--- src/rtl/dmem_lsu_pkg.sv ---
// dmem_lsu_pkg: shared FSM state encoding, RISC-V funct3 access-size codes
// and request legality helpers for the dmem load/store unit.
package dmem_lsu_pkg;

    typedef enum logic [2:0] {
        ST_IDLE   = 3'd0,
        ST_LOAD   = 3'd1,
        ST_STORE  = 3'd2,
        ST_RMW_RD = 3'd3,
        ST_RMW_WR = 3'd4,
        ST_RESP   = 3'd5
    } lsu_state_t;

    localparam logic [2:0] LSU_SZ_B  = 3'b000;
    localparam logic [2:0] LSU_SZ_H  = 3'b001;
    localparam logic [2:0] LSU_SZ_W  = 3'b010;
    localparam logic [2:0] LSU_SZ_BU = 3'b100;
    localparam logic [2:0] LSU_SZ_HU = 3'b101;

    // Stores have no unsigned variants, so any size[2] store is illegal.
    function automatic logic lsu_size_illegal(input logic we, input logic [2:0] size);
        if (we)
            return size[2] || (size == 3'b011);
        else
            return (size == 3'b011) || (size == 3'b110) || (size == 3'b111);
    endfunction

    function automatic logic lsu_misaligned(input logic [2:0] size, input logic [1:0] lo);
        if ((size == LSU_SZ_H) || (size == LSU_SZ_HU))
            return lo[0];
        else if (size == LSU_SZ_W)
            return lo != 2'b00;
        else
            return 1'b0;
    endfunction

endpackage

--- src/rtl/dmem_lsu_align.sv ---
// dmem_lsu_align: purely combinational lane logic for the load/store unit.
// Extracts and sign/zero-extends the addressed byte or halfword of a loaded
// word, and merges store data into the addressed lane of an existing word.
// Halfword lanes are chosen by lane[1] alone; words ignore lane entirely.
module dmem_lsu_align
    import dmem_lsu_pkg::*;
(
    input  logic [2:0]  size,
    input  logic [1:0]  lane,
    input  logic [31:0] word,
    input  logic [31:0] wdata,
    output logic [31:0] load_data,
    output logic [31:0] merge_data
);

    logic [7:0]  byte_sel;
    logic [15:0] half_sel;

    // Pick the addressed byte and halfword out of the memory word.
    always_comb begin
        byte_sel = word[7:0];
        case (lane)
            2'd0:    byte_sel = word[7:0];
            2'd1:    byte_sel = word[15:8];
            2'd2:    byte_sel = word[23:16];
            default: byte_sel = word[31:24];
        endcase
        half_sel = lane[1] ? word[31:16] : word[15:0];
    end

    // Extend the selected lane according to the access size.
    always_comb begin
        load_data = '0;
        case (size)
            LSU_SZ_B:  load_data = {{24{byte_sel[7]}}, byte_sel};
            LSU_SZ_BU: load_data = {24'h000000, byte_sel};
            LSU_SZ_H:  load_data = {{16{half_sel[15]}}, half_sel};
            LSU_SZ_HU: load_data = {16'h0000, half_sel};
            LSU_SZ_W:  load_data = word;
            default:   load_data = '0;
        endcase
    end

    // Overlay the right-aligned store data onto the addressed lane.
    always_comb begin
        merge_data = word;
        case (size)
            LSU_SZ_B: begin
                case (lane)
                    2'd0:    merge_data[7:0]   = wdata[7:0];
                    2'd1:    merge_data[15:8]  = wdata[7:0];
                    2'd2:    merge_data[23:16] = wdata[7:0];
                    default: merge_data[31:24] = wdata[7:0];
                endcase
            end
            LSU_SZ_H: begin
                if (lane[1])
                    merge_data[31:16] = wdata[15:0];
                else
                    merge_data[15:0]  = wdata[15:0];
            end
            LSU_SZ_W: merge_data = wdata;
            default:  merge_data = word;
        endcase
    end

endmodule

--- src/rtl/dmem_lsu.sv ---
// dmem_lsu: load/store unit between the core and a word-only data memory.
// Loads take one dmem read cycle; word stores one write cycle; byte and
// halfword stores do a read-modify-write (read+merge, then write).
// Optional build macro DMEM_LSU_MISALIGN_CHK_EN: when defined, misaligned
// halfword/word accesses are rejected with rsp_err; when undefined the low
// address bits are ignored as appropriate and the access proceeds.
module dmem_lsu
    import dmem_lsu_pkg::*;
#(
    parameter int unsigned DMEM_ADDR_WIDTH = 10
) (
    input  logic                       clk,
    input  logic                       reset,
    input  logic                       req_valid,
    output logic                       req_ready,
    input  logic                       req_we,
    input  logic [2:0]                 req_size,
    input  logic [31:0]                req_addr,
    input  logic [31:0]                req_wdata,
    output logic                       rsp_valid,
    output logic [31:0]                rsp_rdata,
    output logic                       rsp_err,
    output logic [DMEM_ADDR_WIDTH-1:0] dmem_addr,
    output logic [31:0]                dmem_din,
    output logic                       dmem_read,
    output logic                       dmem_write,
    input  logic [31:0]                dmem_dout
);

    lsu_state_t                 state_q, state_d;
    logic [DMEM_ADDR_WIDTH-1:0] addr_q;
    logic [1:0]                 lane_q;
    logic [2:0]                 size_q;
    logic [31:0]                wdata_q;
    logic [31:0]                din_q;
    logic [31:0]                rdata_q;
    logic                       err_q;

    logic                       accept;
    logic                       req_err;
    logic [31:0]                load_data;
    logic [31:0]                merge_data;
    logic                       unused_addr_hi;

    // Upper address bits are deliberately dropped so accesses wrap.
    assign unused_addr_hi = ^req_addr[31:DMEM_ADDR_WIDTH+2];

    assign accept = req_valid && (state_q == ST_IDLE);

`ifdef DMEM_LSU_MISALIGN_CHK_EN
    assign req_err = lsu_size_illegal(req_we, req_size) ||
                     lsu_misaligned(req_size, req_addr[1:0]);
`else
    assign req_err = lsu_size_illegal(req_we, req_size);
`endif

    dmem_lsu_align u_align (
        .size       (size_q),
        .lane       (lane_q),
        .word       (dmem_dout),
        .wdata      (wdata_q),
        .load_data  (load_data),
        .merge_data (merge_data)
    );

    // Next-state decode for the access sequencer.
    always_comb begin
        state_d = state_q;
        case (state_q)
            ST_IDLE: begin
                if (req_valid) begin
                    if (req_err)
                        state_d = ST_RESP;
                    else if (!req_we)
                        state_d = ST_LOAD;
                    else if (req_size == LSU_SZ_W)
                        state_d = ST_STORE;
                    else
                        state_d = ST_RMW_RD;
                end
            end
            ST_LOAD, ST_STORE, ST_RMW_WR: state_d = ST_RESP;
            ST_RMW_RD:                    state_d = ST_RMW_WR;
            ST_RESP:                      state_d = ST_IDLE;
            default:                      state_d = ST_IDLE;
        endcase
    end

    // State and datapath registers: capture on accept, update per state.
    always_ff @(posedge clk or posedge reset) begin
        if (reset) begin
            state_q <= ST_IDLE;
            addr_q  <= '0;
            lane_q  <= '0;
            size_q  <= '0;
            wdata_q <= '0;
            din_q   <= '0;
            rdata_q <= '0;
            err_q   <= 1'b0;
        end else begin
            state_q <= state_d;
            case (state_q)
                ST_IDLE: begin
                    if (accept) begin
                        addr_q  <= req_addr[DMEM_ADDR_WIDTH+1:2];
                        lane_q  <= req_addr[1:0];
                        size_q  <= req_size;
                        wdata_q <= req_wdata;
                        err_q   <= req_err;
                        rdata_q <= '0;
                        // Word stores write straight from the request data.
                        if (!req_err && req_we && (req_size == LSU_SZ_W))
                            din_q <= req_wdata;
                    end
                end
                ST_LOAD:   rdata_q <= load_data;
                ST_RMW_RD: din_q   <= merge_data;
                ST_RESP: begin
                    rdata_q <= '0;
                    err_q   <= 1'b0;
                end
                default: ;
            endcase
        end
    end

    assign req_ready  = (state_q == ST_IDLE);
    assign rsp_valid  = (state_q == ST_RESP);
    assign rsp_rdata  = rdata_q;
    assign rsp_err    = err_q;
    assign dmem_addr  = addr_q;
    assign dmem_din   = din_q;
    assign dmem_read  = (state_q == ST_LOAD)  || (state_q == ST_RMW_RD);
    assign dmem_write = (state_q == ST_STORE) || (state_q == ST_RMW_WR);

endmodule

--- config.mk ---
export PLATFORM = ihp-sg13g2
export DESIGN_NAME = dmem_lsu
export DESIGN_NICKNAME = d
export VERILOG_FILES = /design/src/rtl/dmem_lsu_pkg.sv /design/src/rtl/dmem_lsu_align.sv /design/src/rtl/dmem_lsu.sv
export SDC_FILE = /design/constraint.sdc
export NUM_CORES = 1
export LEC_CHECK = 0
export ABC_AREA = 1
export BUFFER_PORTS_ARGS = -buffer_cell sg13g2_buf_2
export CORE_ASPECT_RATIO = 1.75
export CORE_MARGIN = 24
export CORE_UTILIZATION = 39
export DETAILED_ROUTE_END_ITERATION = 6
export SLEW_MARGIN = 30
export SYNTH_ARGS = -nofsm -noshare
export SYNTH_HDL_FRONTEND = slang
export SYNTH_SLANG_ARGS = --single-unit
--- constraint.sdc ---
create_clock -name clk -period 3.1 [get_ports clk]
set_input_delay 0.155 -clock clk [delete_from_list [all_inputs] [get_ports clk]]
set_output_delay 0.155 -clock clk [all_outputs]
set_load 0.02 [all_outputs]
Word-level counts from Yosys, hierarchy flattened
Index checks and enable logic that the tools add are counted.
- bits of input ports: 103
- register bits: 115
- output and inout port bits: 79
- reductions and logical operators: 21
- muxes and demuxes: 23
- equal/unequal tests: 18
- operator list (kind ; count):
    case mux 32 bit (3 select lines) ; 2
    case mux 32 bit (5 select lines) ; 1
    two-way mux 32 bit ; 3
    case mux 32 bit (2 select lines) ; 1
    two-way mux 16 bit ; 3
    two-way mux 8 bit ; 4
    case mux 8 bit (3 select lines) ; 1
    == test 3 bit (second input constant) ; 6
    == test 3 x 2 -> 1 bit (second input constant) ; 5
    case mux 3 bit (3 select lines) ; 1
    == test 3 x 1 -> 1 bit (second input constant) ; 2
    zero test 3 bit ; 2
    two-way mux 3 bit ; 2
    AND reduction 2 bit ; 3
    OR reduction 3 bit ; 2
    logical OR 1 bit ; 5
    inequality test 2 x 1 -> 1 bit (second input constant) ; 2
    nonzero test 2 bit ; 2
    logical AND 1 bit ; 3
    two-way mux 1 bit ; 3
    AND reduction 3 bit ; 1
    nonzero test 3 bit ; 1
    == test 2 x 1 -> 1 bit (second input constant) ; 1
    == test 2 bit (second input constant) ; 1
    other kinds (5) ; 5

Longest topological paths before layout
Gate-level depths: netlist of run 1.
- word-level depth: 10
- gate-level depth with buffers: 13
- gate-level depth less buffers: 9

By module
Synthesis of run 1 repeated with hierarchy kept, for this count alone.
- cell total of the unflattened synthesis: 840
- area, all modules: 12225.0 sq um
- modules (own cells, without submodules) (module ; area an instance (sq um) ; instances ; cells each ; seq. area each (sq um)):
    dmem_lsu ; 9560.1 ; 1 ; 518 ; 5633.7
    dmem_lsu_align ; 2665.0 ; 1 ; 322 ; 0.0

Worst setup path before layout of run 1
OpenSTA, ideal clock, no wires.
- kind: reg-to-reg
- from: register state_q[0]
- to: register din_q[10], in the netlist dmem_din[10]
- clock period less this slack: 1.145 ns
- slack: 1.955 ns
- cell stages (with the launch flop): 12
- data required time: 2.983 ns
- arrival: 1.028 ns
- path through: dfrbpq_1 -> inv_1 -> nor2_1 -> nand2_1 -> buf_4 -> inv_1 -> buf_4 -> buf_8 -> nor2_1 -> nor2_2 -> nand2_1 -> nand2_1
- longest elaborated chain between the ends: 4
- elaborated cells on any way between the ends: 8
- classes of those cells: eq/ne (3); mux (1); reduce/logical (4)
- RTL lines (item ; RTL line ; RTL):
    from (decl) ; dmem_lsu.sv:30 ; lsu_state_t state_q, state_d;
    from (signal assigned) ; dmem_lsu.sv:101 ; state_q <= state_d;
    zero test 3 bit ; dmem_lsu.sv:48, dmem_lsu.sv:102 ;
    logical AND 1 bit ; dmem_lsu.sv:48 ; assign accept = req_valid && (state_q == ST_IDLE);
    inequality test 2 x 1 -> 1 bit (no source line) ; -- ;
    AND reduction 3 bit (no source line) ; -- ;
    to (signal assigned) ; dmem_lsu.sv:113 ; din_q <= req_wdata;
    to (signal assigned) ; dmem_lsu.sv:117 ; ST_RMW_RD: din_q <= merge_data;
    to (decl) ; dmem_lsu.sv:35 ; logic [31:0] din_q;
Several ways; a longest one is shown, not always the timed one.
A chain may end at the register's enable or synchronous reset.

Worst setup path in the final report of run 1
- from: register state_q[0]
- to: register din_q[9], in the netlist dmem_din[9]
The elaborated chain is that of the path after synthesis.

==> results of run 1 <==
how the worst max path moves through the flow:
| stage | cells after the start | endpoint | slack [ps] |
|---|---|---|---|
| 2_1_floorplan | 1 | dmem_addr[0] | 770 |
| 3_3_place_gp | 11 | dmem_din[9] | 1360 |
| 3_5_place_dp | 11 | dmem_din[9] | 1300 |
| 4_1_cts | 11 | dmem_din[9] | 1300 |
| 5_1_grt | 11 | dmem_din[9] | 1060 |
| 6_report | 11 | dmem_din[9] | 1290 |
worst reg2reg max path, stage delays in order, from the launching register on:
cell	delay (ps)
dfrbpq_1	210
inv_1	80
nor2_1	90
nand2_1	260
inv_1	240
buf_1	210
buf_1	190
buf_1	170
nor2_1	60
nor2_2	50
nand2_1	80
nand2_1	40
cell usage in the layout (no fill, tap or decap), drive strengths merged, types with 17 or more instances in the layout:
cell         instances
nand2              332
o21ai               34
dlygate4sd3         49
nand3               62
a21oi               63
inv                 60
buf                279
nor2               101
mux2                17
dfrbpq             115
cell families after synthesis:
family          after synthesis  share of synthesized area
mux                          17                     0.0264
compound gates              101                     0.0803
buf+inv                      90                     0.0719
simple gates                517                      0.340
flops                       115                      0.481
cells in the mapped netlist, drive strengths merged:
cell type	instances	area (um2)
buf	43	555
nor2	101	769
nand3	62	562
mux2	17	308
inv	47	287
a22oi	4	43.4
dfrbpq	115	5630
nor2b	4	39.9
and2	1	9.07
o21ai	34	308
nor3	9	88.9
nand2b	8	72.6
a21oi	63	588
nand2	332	2440
power groups by stage:
| stage | clock network [mW] | registers, mW | logic (mW) |
|---|---|---|---|
| 6_report | 2.16 | 3.16 | 2.17 |
| 5_1_grt | 2.26 | 3.21 | 2.43 |
| 4_1_cts | 2.17 | 3.17 | 2.19 |
| 3_5_place_dp | 0 | 3.18 | 2.14 |
| 3_3_place_gp | 0 | 3.17 | 2.12 |
| 2_1_floorplan | 0 | 3.31 | 1.26 |
sequential cells by signal (all words and copies together), names as in the netlist:
name and count:
lane_q 2, dmem_din 32, rsp_rdata 32, size_q 3
state_q 3, dmem_addr 10, rsp_err 1, wdata_q 32
per-layer routing:
metal	up-vias	GRT usage	part of all wire
Metal1	3361	-	-
Metal2	2908	0.208	0.52
Metal3	161	0.130	0.44
Metal4	0	0.00842	0.048
Metal5	-	0	0
per-stage QoR:
stage                     area [um2]  setup WS, ps  cells   util  hold WS [ps]
after floorplan                11700           765    840      -           246
after global placement         13100          1360   1027  0.450           282
after detailed placement       13100          1300   1027  0.450           282
after CTS                      15500          1300   1138  0.532          48.6
after global routing           15500          1060   1138  0.532          58.9
final                          15500          1290   1138  0.532          61.9
layout make-up:
class	count	area, um2	share of cell area
inverters	47	287	0.0185
multi-input cells	635	5230	0.338
clock buffers	49	1500	0.0971
repair buffers	279	2760	0.178
flip-flops and latches	115	5630	0.364
clock inverters	13	70.8	0.00457
==> impl_metrics.toml, run 1 <==
[timing]
fmax_mhz = 552
worstMarginPinSlew_ps = 445
finalClockSkew_ps = 8.84
finalHoldViolCount = 0
slew_violations = 0
fanout_violations = 1
finalCritPeriodShare = 0.584
finalSetupViolCount = 0
setup_tns_ps = 0
rsz0062_at_grt = "false"
period_minus_slack_ps = 1810
slew_headroom = 0.822

[synth]
synth_area_um2 = 11700
syn-num-nets = 943
syn-mean-instance-area_um2 = 13.9
synthDistinctLibCells = 25
ys_ff_latch = 115
ys_seq_area_frac = 0.481
ys_warn_count = 1
syn_inst = 840

[outcome]
outcome = "finished, violations left"
violations = "max-fanout violations"

[pwr]
pwr-share-clk = 0.289
switching_power_mw = 2.26
power_leakage_nw = 942
vdd_drop_max_uv = 11900
total_power_mw = 7.49
seq_power_share = 0.422
power_density_nw_per_um2 = 484
combPwrFrac = 0.289
p_sw_frac = 0.302
p_int_mw = 5.23

[layout]
n_fill_cell = 1751
n_antenna_cell = 0
syn_to_final_growth_pct = 32.3
nets = 1230
drive_above_1_share = 0.210

[place]
place.gp.congestion = 0.523
dp_hpwl_um = 25000
portBuffers = 161

[floorplanning]
ios = 182
die_x_um = 179
dieHeight_um = 277
fp.dieArea_um2 = 49600
rows = 59
core-area_um2 = 29100
start_util = 0.402
n_tap_cell = 0

[clocking]
postCtsSetupBuffers = 0
cts_tree = "done"
clock_tree.root_cell = "buf_8"
cts.sinks = 115
htree_levels = 5
cts_resized = 0
clock_latency_ps = 370
clockBufferDepth = 3
cts_buffers = 49
clk_pin_slew_ps = 20
cts_hold_buf = 49

[critical_path]
cp_num_buf_inv = 5
crit_path_max_fanout = 8
cpLargestDelayFamily = "buffers and inverters"
cp.required_ps = 3340
startpoint_type = "flop"
startpoint = "state_q[0]"
worstSetupPathType = "reg -> reg"
critPathCaptureType = "flop"
cp_cell_sequence = "inv_1, nor2_1, nand2_1, inv_1, buf_1, buf_1, buf_1, nor2_1, nor2_2, nand2_1, nand2_1"
rrSetupSlack_ps = 1290
slowest_delay_ps = 260
rr_worst_depth = 11
r2r-start = "state_q[0]"
r2r-end = "dmem_din[9]"
critical_path_arrival_ps = 2050
critPathSlowestCell = "nand2_1"

[detailed_routing]
drt_iter0_drc = 328
drc = 0
drt-total-wl_um = 31100
num_vias = 6430
routedWlPerCell_um = 27.3
wl_metal2_um = 16000
routed_via_density = 5.65
final_antenna_net_count = 0
first_pass_iters = 6
wl_metal3_um = 13600
wl_metal4_um = 1480

[grt]
antenna_found_initial = 0
grt_pass1_wl_um = 46100
grt_pass1_vias = 6612
grt_max_degree = 17
overflow = 0
grt.total_usage = 0.0845

[run]
maxCapViolations = 0

[worst_hold_path]
min_from = "dmem_dout[0]"
hp-class = "in -> reg"
hold_path_depth = 5
whs_endpoint = "rsp_rdata[0]"
(Power assumes the default switching activity.)
==> run 2, diff against run 1 <==
- ABC_AREA: 1 -> 0
- clock period: 3.1 -> 1.5 ns (I/O delays scaled with it)
==> impl_metrics.toml, run 2 <==
[outcome]
outcome = "finished, violations left"
violations = "max-fanout violations"

[floorplanning]
die_x_um = 180
ios = 182
rows = 60
fp.dieArea_um2 = 50300
dieHeight_um = 279
n_tap_cell = 0
core-area_um2 = 29900
start_util = 0.398

[detailed_routing]
routed_via_density = 6.30
routedWlPerCell_um = 31.5
drt-total-wl_um = 33000
drc = 0
wl_metal3_um = 14200
drt_iter0_drc = 438
num_vias = 6601
first_pass_iters = 4
final_antenna_net_count = 0
wl_metal2_um = 17300
wl_metal4_um = 1530

[critical_path]
rrSetupSlack_ps = 140
crit_path_frequent_cell = "buf_1"
r2r-end = "dmem_din[30]"
startpoint = "state_q[2]"
r2r-start = "state_q[2]"
slowest_delay_ps = 250
worstSetupPathType = "reg -> reg"
worstSetupEndpoint = "dmem_din[30]"
cp.required_ps = 1720
cp_cell_sequence = "or3_1, inv_2, nand4_1, buf_2, buf_1, buf_1, mux2_1, a22oi_1"
rr_worst_depth = 8
critPathCaptureType = "flop"
critical_path_arrival_ps = 1580
crit_path_max_fanout = 6
critPathSlowestCell = "dfrbpq_1"
startpoint_type = "flop"

[place]
dp_hpwl_um = 25700
portBuffers = 161
dp_slack_ps = 125
place.gp.congestion = 0.516

[clocking]
clock_tree.root_cell = "buf_8"
clk_pin_slew_ps = 20
htree_levels = 5
clock_latency_ps = 360
cts.sinks = 115
clockBufferDepth = 3
cts_tree = "done"
cts_buffers = 49

[timing]
rsz0062_at_grt = "false"
finalCritPeriodShare = 0.907
setup_tns_ps = 0
fmax_mhz = 735
slew_headroom = 0.829
finalSetupViolCount = 0
fin_ws_ps = 140
worstMarginPinSlew_ps = 428
fanout_violations = 1
finalHoldViolCount = 0
slew_violations = 0
finalClockSkew_ps = 7.19
period_minus_slack_ps = 1360

[pwr]
p_sw_frac = 0.298
power_leakage_nw = 979
switching_power_mw = 4.92
vdd_drop_max_uv = 32200
combPwrFrac = 0.320
power_density_nw_per_um2 = 1010
p_int_mw = 11.6
seq_power_share = 0.411
pwr-share-clk = 0.269

[layout]
n_fill_cell = 1672
layout_common_cells = "buf_2 (174), dfrbpq_1 (115), buf_1 (95), dlygate4sd3_1 (80), nand2_1 (75)"
multi_input_area_um2 = 5310
syn_to_final_growth_pct = 37.5
drive_above_1_share = 0.239
regArea_um2 = 5630
layout_commonest_cell = "buf_2"
nets = 1139
n_antenna_cell = 0

[grt]
overflow = 0
grt_pass1_wl_um = 49200
antenna_found_initial = 0
grt_pass1_vias = 6786
grt_max_degree = 17
grt.total_usage = 0.0878

[worst_hold_path]
hp-class = "in -> reg"

[synth]
synth_area_um2 = 11900
yosys_most_used_dff = "dfrbpq_1"
synthDistinctLibCells = 36
ys_ff_latch = 115
yosysMostFrequentCell = "dfrbpq_1"
yosysTopAreaCell = "dfrbpq_1"
syn-mean-instance-area_um2 = 17.1
yosys-top-cells-area = "dfrbpq_1 (47%), mux2_1 (7.8%), nand2_1 (4.6%), a22oi_1 (4.5%), o21ai_1 (4.0%)"
ys_warn_count = 1
syn_inst = 697
syn-num-nets = 800
synth.top_cell.area_share = 0.472
ys_seq_area_frac = 0.472
yosys-top-cells-count = "dfrbpq_1 (115), nand2_1 (75), o21ai_1 (53)"

[run]
maxCapViolations = 0
-- run 2: per-stage QoR --
stage	util	hold WS (ps)	instance area [um2]	power, mW	std cells
floorplan	-	162	11900	10.2	697
global placement	0.451	240	13500	11.9	904
detailed placement	0.451	245	13500	12.0	904
CTS	0.547	33.3	16400	16.6	1046
global route	0.548	54.8	16400	17.3	1047
finish	0.548	68.5	16400	16.5	1047
-- run 2: kinds of logic (layout without fill, tap and decap cells) --
family | count (synthesis) | in the layout | synth area share
simple gates | 269 | 269 | 0.218
compound gates | 163 | 163 | 0.148
flops | 115 | 115 | 0.472
buf+inv | 98 | 448 | 0.0829
mux | 51 | 51 | 0.0776
xor+xnor | 1 | 1 | 0.00122
-- run 2: power by group through the flow --
stage	sequential, mW	clock [mW]	combinational, mW
after CTS	6.80	4.48	5.30
after floorplan	7.09	0	3.12
after detailed placement	6.81	0	5.14
after global routing	6.91	4.65	5.78
final	6.79	4.44	5.29
after global placement	6.78	0	5.11
-- run 2: per-layer routing --
| layer | up-vias | global-route usage | part of all wire |
|---|---|---|---|
| Metal2 | 3108 | 0.229 | 0.52 |
| Metal3 | 185 | 0.132 | 0.43 |
| Metal5 | - | 0 | 0.00058 |
| Metal1 | 3306 | - | - |
| Metal4 | 2 | 0.00214 | 0.046 |
-- run 2: worst min-delay path by stage --
stage	startpoint	endpoint	slack [ps]	depth (start not counted)
final	req_valid	state_q[2]	70	3
after floorplan	req_we	state_q[1]	160	1
after CTS	req_valid	state_q[2]	30	3
after detailed placement	req_we	state_q[1]	240	2
after global placement	req_we	state_q[1]	240	2
after global routing	req_valid	state_q[2]	50	3
-- run 2: final cells by class --
cell class,count,share of cell area
timing repair buffer,355,0.226
clock inverter,13,0.00432
multi-input combinational,484,0.324
sequential,115,0.344
inverter,31,0.0107
clock buffer,49,0.0917
-- run 2: worst max-delay path: cells and delay by family, from the launching register on --
kind	cells	cell delay (ps)
AO/OA/AOI/OAI	1	110
AND/OR/NAND/NOR	2	270
buffers and inverters	4	440
multiplexers	1	160
flip-flops	1	250
-- run 2: repair_timing --
item / CTS / global route
setup buffers: 0 / 1
hold buffers: 80 / 0
endpoints found under the hold margin: 97 / 0
setup endpoints to repair: 0 / 3
resized for setup: 0 / 1
==> run 3, diff against run 2 <==
- clock period: 1.5 -> 1.64 ns (I/O delays scaled with it)
==> impl_metrics.toml, run 3 (synthesized netlist as in run 2, its figures left out) <==
[grt]
grt_pass1_wl_um = 49000
grt_pass1_vias = 6819
antenna_found_initial = 0
overflow = 0
grt.total_usage = 0.0866
grt_max_degree = 17

[critical_path]
cp_num_buf_inv = 3
cpLargestDelayFamily = "buffers and inverters"
startpoint_type = "flop"
critPathCaptureType = "flop"
critPathSlowestCell = "dlygate4sd3_1"
critical_path_arrival_ps = 1630
crit_path_max_fanout = 8
cp.required_ps = 1880
slowest_delay_ps = 430
cp_cell_sequence = "or3_1, inv_2, buf_1, nand3_1, dlygate4sd3_1, nand2_1"
worstSetupPathType = "reg -> reg"

[timing]
worstMarginPinSlew_ps = 408
finalCritPeriodShare = 0.848
finalSetupViolCount = 0
rsz0062_at_grt = "false"
setup_tns_ps = 0
fanout_violations = 1
fmax_mhz = 719
period_minus_slack_ps = 1390
slew_violations = 0
finalClockSkew_ps = 5.33
slew_headroom = 0.837
finalHoldViolCount = 0

[pwr]
vdd_drop_max_uv = 32900
power_density_nw_per_um2 = 919
power_leakage_nw = 980

[clocking]
postCtsSetupBuffers = 0
clk_pin_slew_ps = 20
clock_tree.root_cell = "buf_8"
clockBufferDepth = 3
cts_tree = "done"
cts_resized = 0
htree_levels = 5
cts_buffers = 49
cts.sinks = 115
clock_latency_ps = 360

[place]
dp.cells = 898
place.gp.congestion = 0.520
portBuffers = 161
dp_hpwl_um = 25500

[detailed_routing]
num_vias = 6540
drt-total-wl_um = 32800
final_antenna_net_count = 0
first_pass_iters = 5
routedWlPerCell_um = 31.4
drt_iter0_drc = 567
drc = 0
wl_metal3_um = 14100
wl_metal4_um = 1620
wl_metal2_um = 17000
routed_via_density = 6.26

[run]
maxCapViolations = 0

[layout]
drive_above_1_share = 0.230
final_cells = 1044
layout_commonest_cell = "buf_2"
nets = 1136
layout_common_cells = "buf_2 (167), dfrbpq_1 (115), buf_1 (98), dlygate4sd3_1 (84), nand2_1 (75)"
syn_to_final_growth_pct = 37.1
utilization = 0.546
n_antenna_cell = 0

[floorplanning]
dieHeight_um = 279
start_util = 0.398
core-area_um2 = 29900
fp.dieArea_um2 = 50300
n_tap_cell = 0
rows = 60
die_x_um = 180
ios = 182

[outcome]
outcome = "finished, violations left"
violations = "max-fanout violations"

[worst_hold_path]
hp-class = "in -> reg"
## run 3: changes by cell type in the layout (fill, tap and decap cells not counted), sizes merged
cell,change
buf,-7
dlygate4sd3,+4
## run 3: area by class of cell
type,instances,area (um2)
Fill cell,1660,13600
Sequential cell,115,5630
Multi-Input combinational cell,484,5310
Timing Repair Buffer,352,3660
Clock buffer,49,1500
Inverter,31,176
Clock inverter,13,70.8
## run 3: timing repair
action                                  in CTS  in global routing
endpoints found under the setup margin       0                  0
endpoints found under the hold margin       94                  1
hold buffers                                83                  1
## run 3: routing by layer
layer	up-vias	track usage	part of all wire
Metal5	-	0	0.00049
Metal4	5	0.00232	0.049
Metal3	206	0.133	0.43
Metal2	3036	0.222	0.52
Metal1	3293	-	-
## run 3: report_power, final
group | total (mW) | switching, mW | internal (mW)
clock | 4.07 | 1.16 | 2.91
sequential | 6.21 | 0.607 | 5.60
combinational | 4.75 | 2.70 | 2.05
## run 3: path summary, 6_finish.rpt
| path | startpoint | depth (start not counted) | slack [ps] | to |
|---|---|---|---|---|
| hold reg to reg | wdata_q[27] | 2 | 280 | wdata_q[27] |
| setup / recovery | state_q[2] | 6 | 250 | wdata_q[23] |
| min in group asynchronous | reset | 3 | 400 | wdata_q[6] |
| hold / removal | req_valid | 4 | 100 | dmem_din[21] |
| max in group asynchronous | reset | 5 | 690 | dmem_din[25] |
| setup reg to reg | state_q[2] | 6 | 250 | wdata_q[23] |
## run 3: worst register-to-register path, delay by kind of cell, from the launching register on
kind          cells  stage delay (ps)
buf+inv           3              670
flops             1              230
simple gates      3              370
## run 3: stage by stage
stage          total power, mW  setup slack (ps)  hold WS (ps)  cell area (um2)
3_5_place_dp              10.9               268           250            13400
4_1_cts                   15.1               246          4.85            16300
2_1_floorplan             9.33               342           169            11900
6_report                  15.0               250          97.0            16300
3_3_place_gp              10.8               336           250            13400
5_1_grt                   15.8               113          87.2            16300
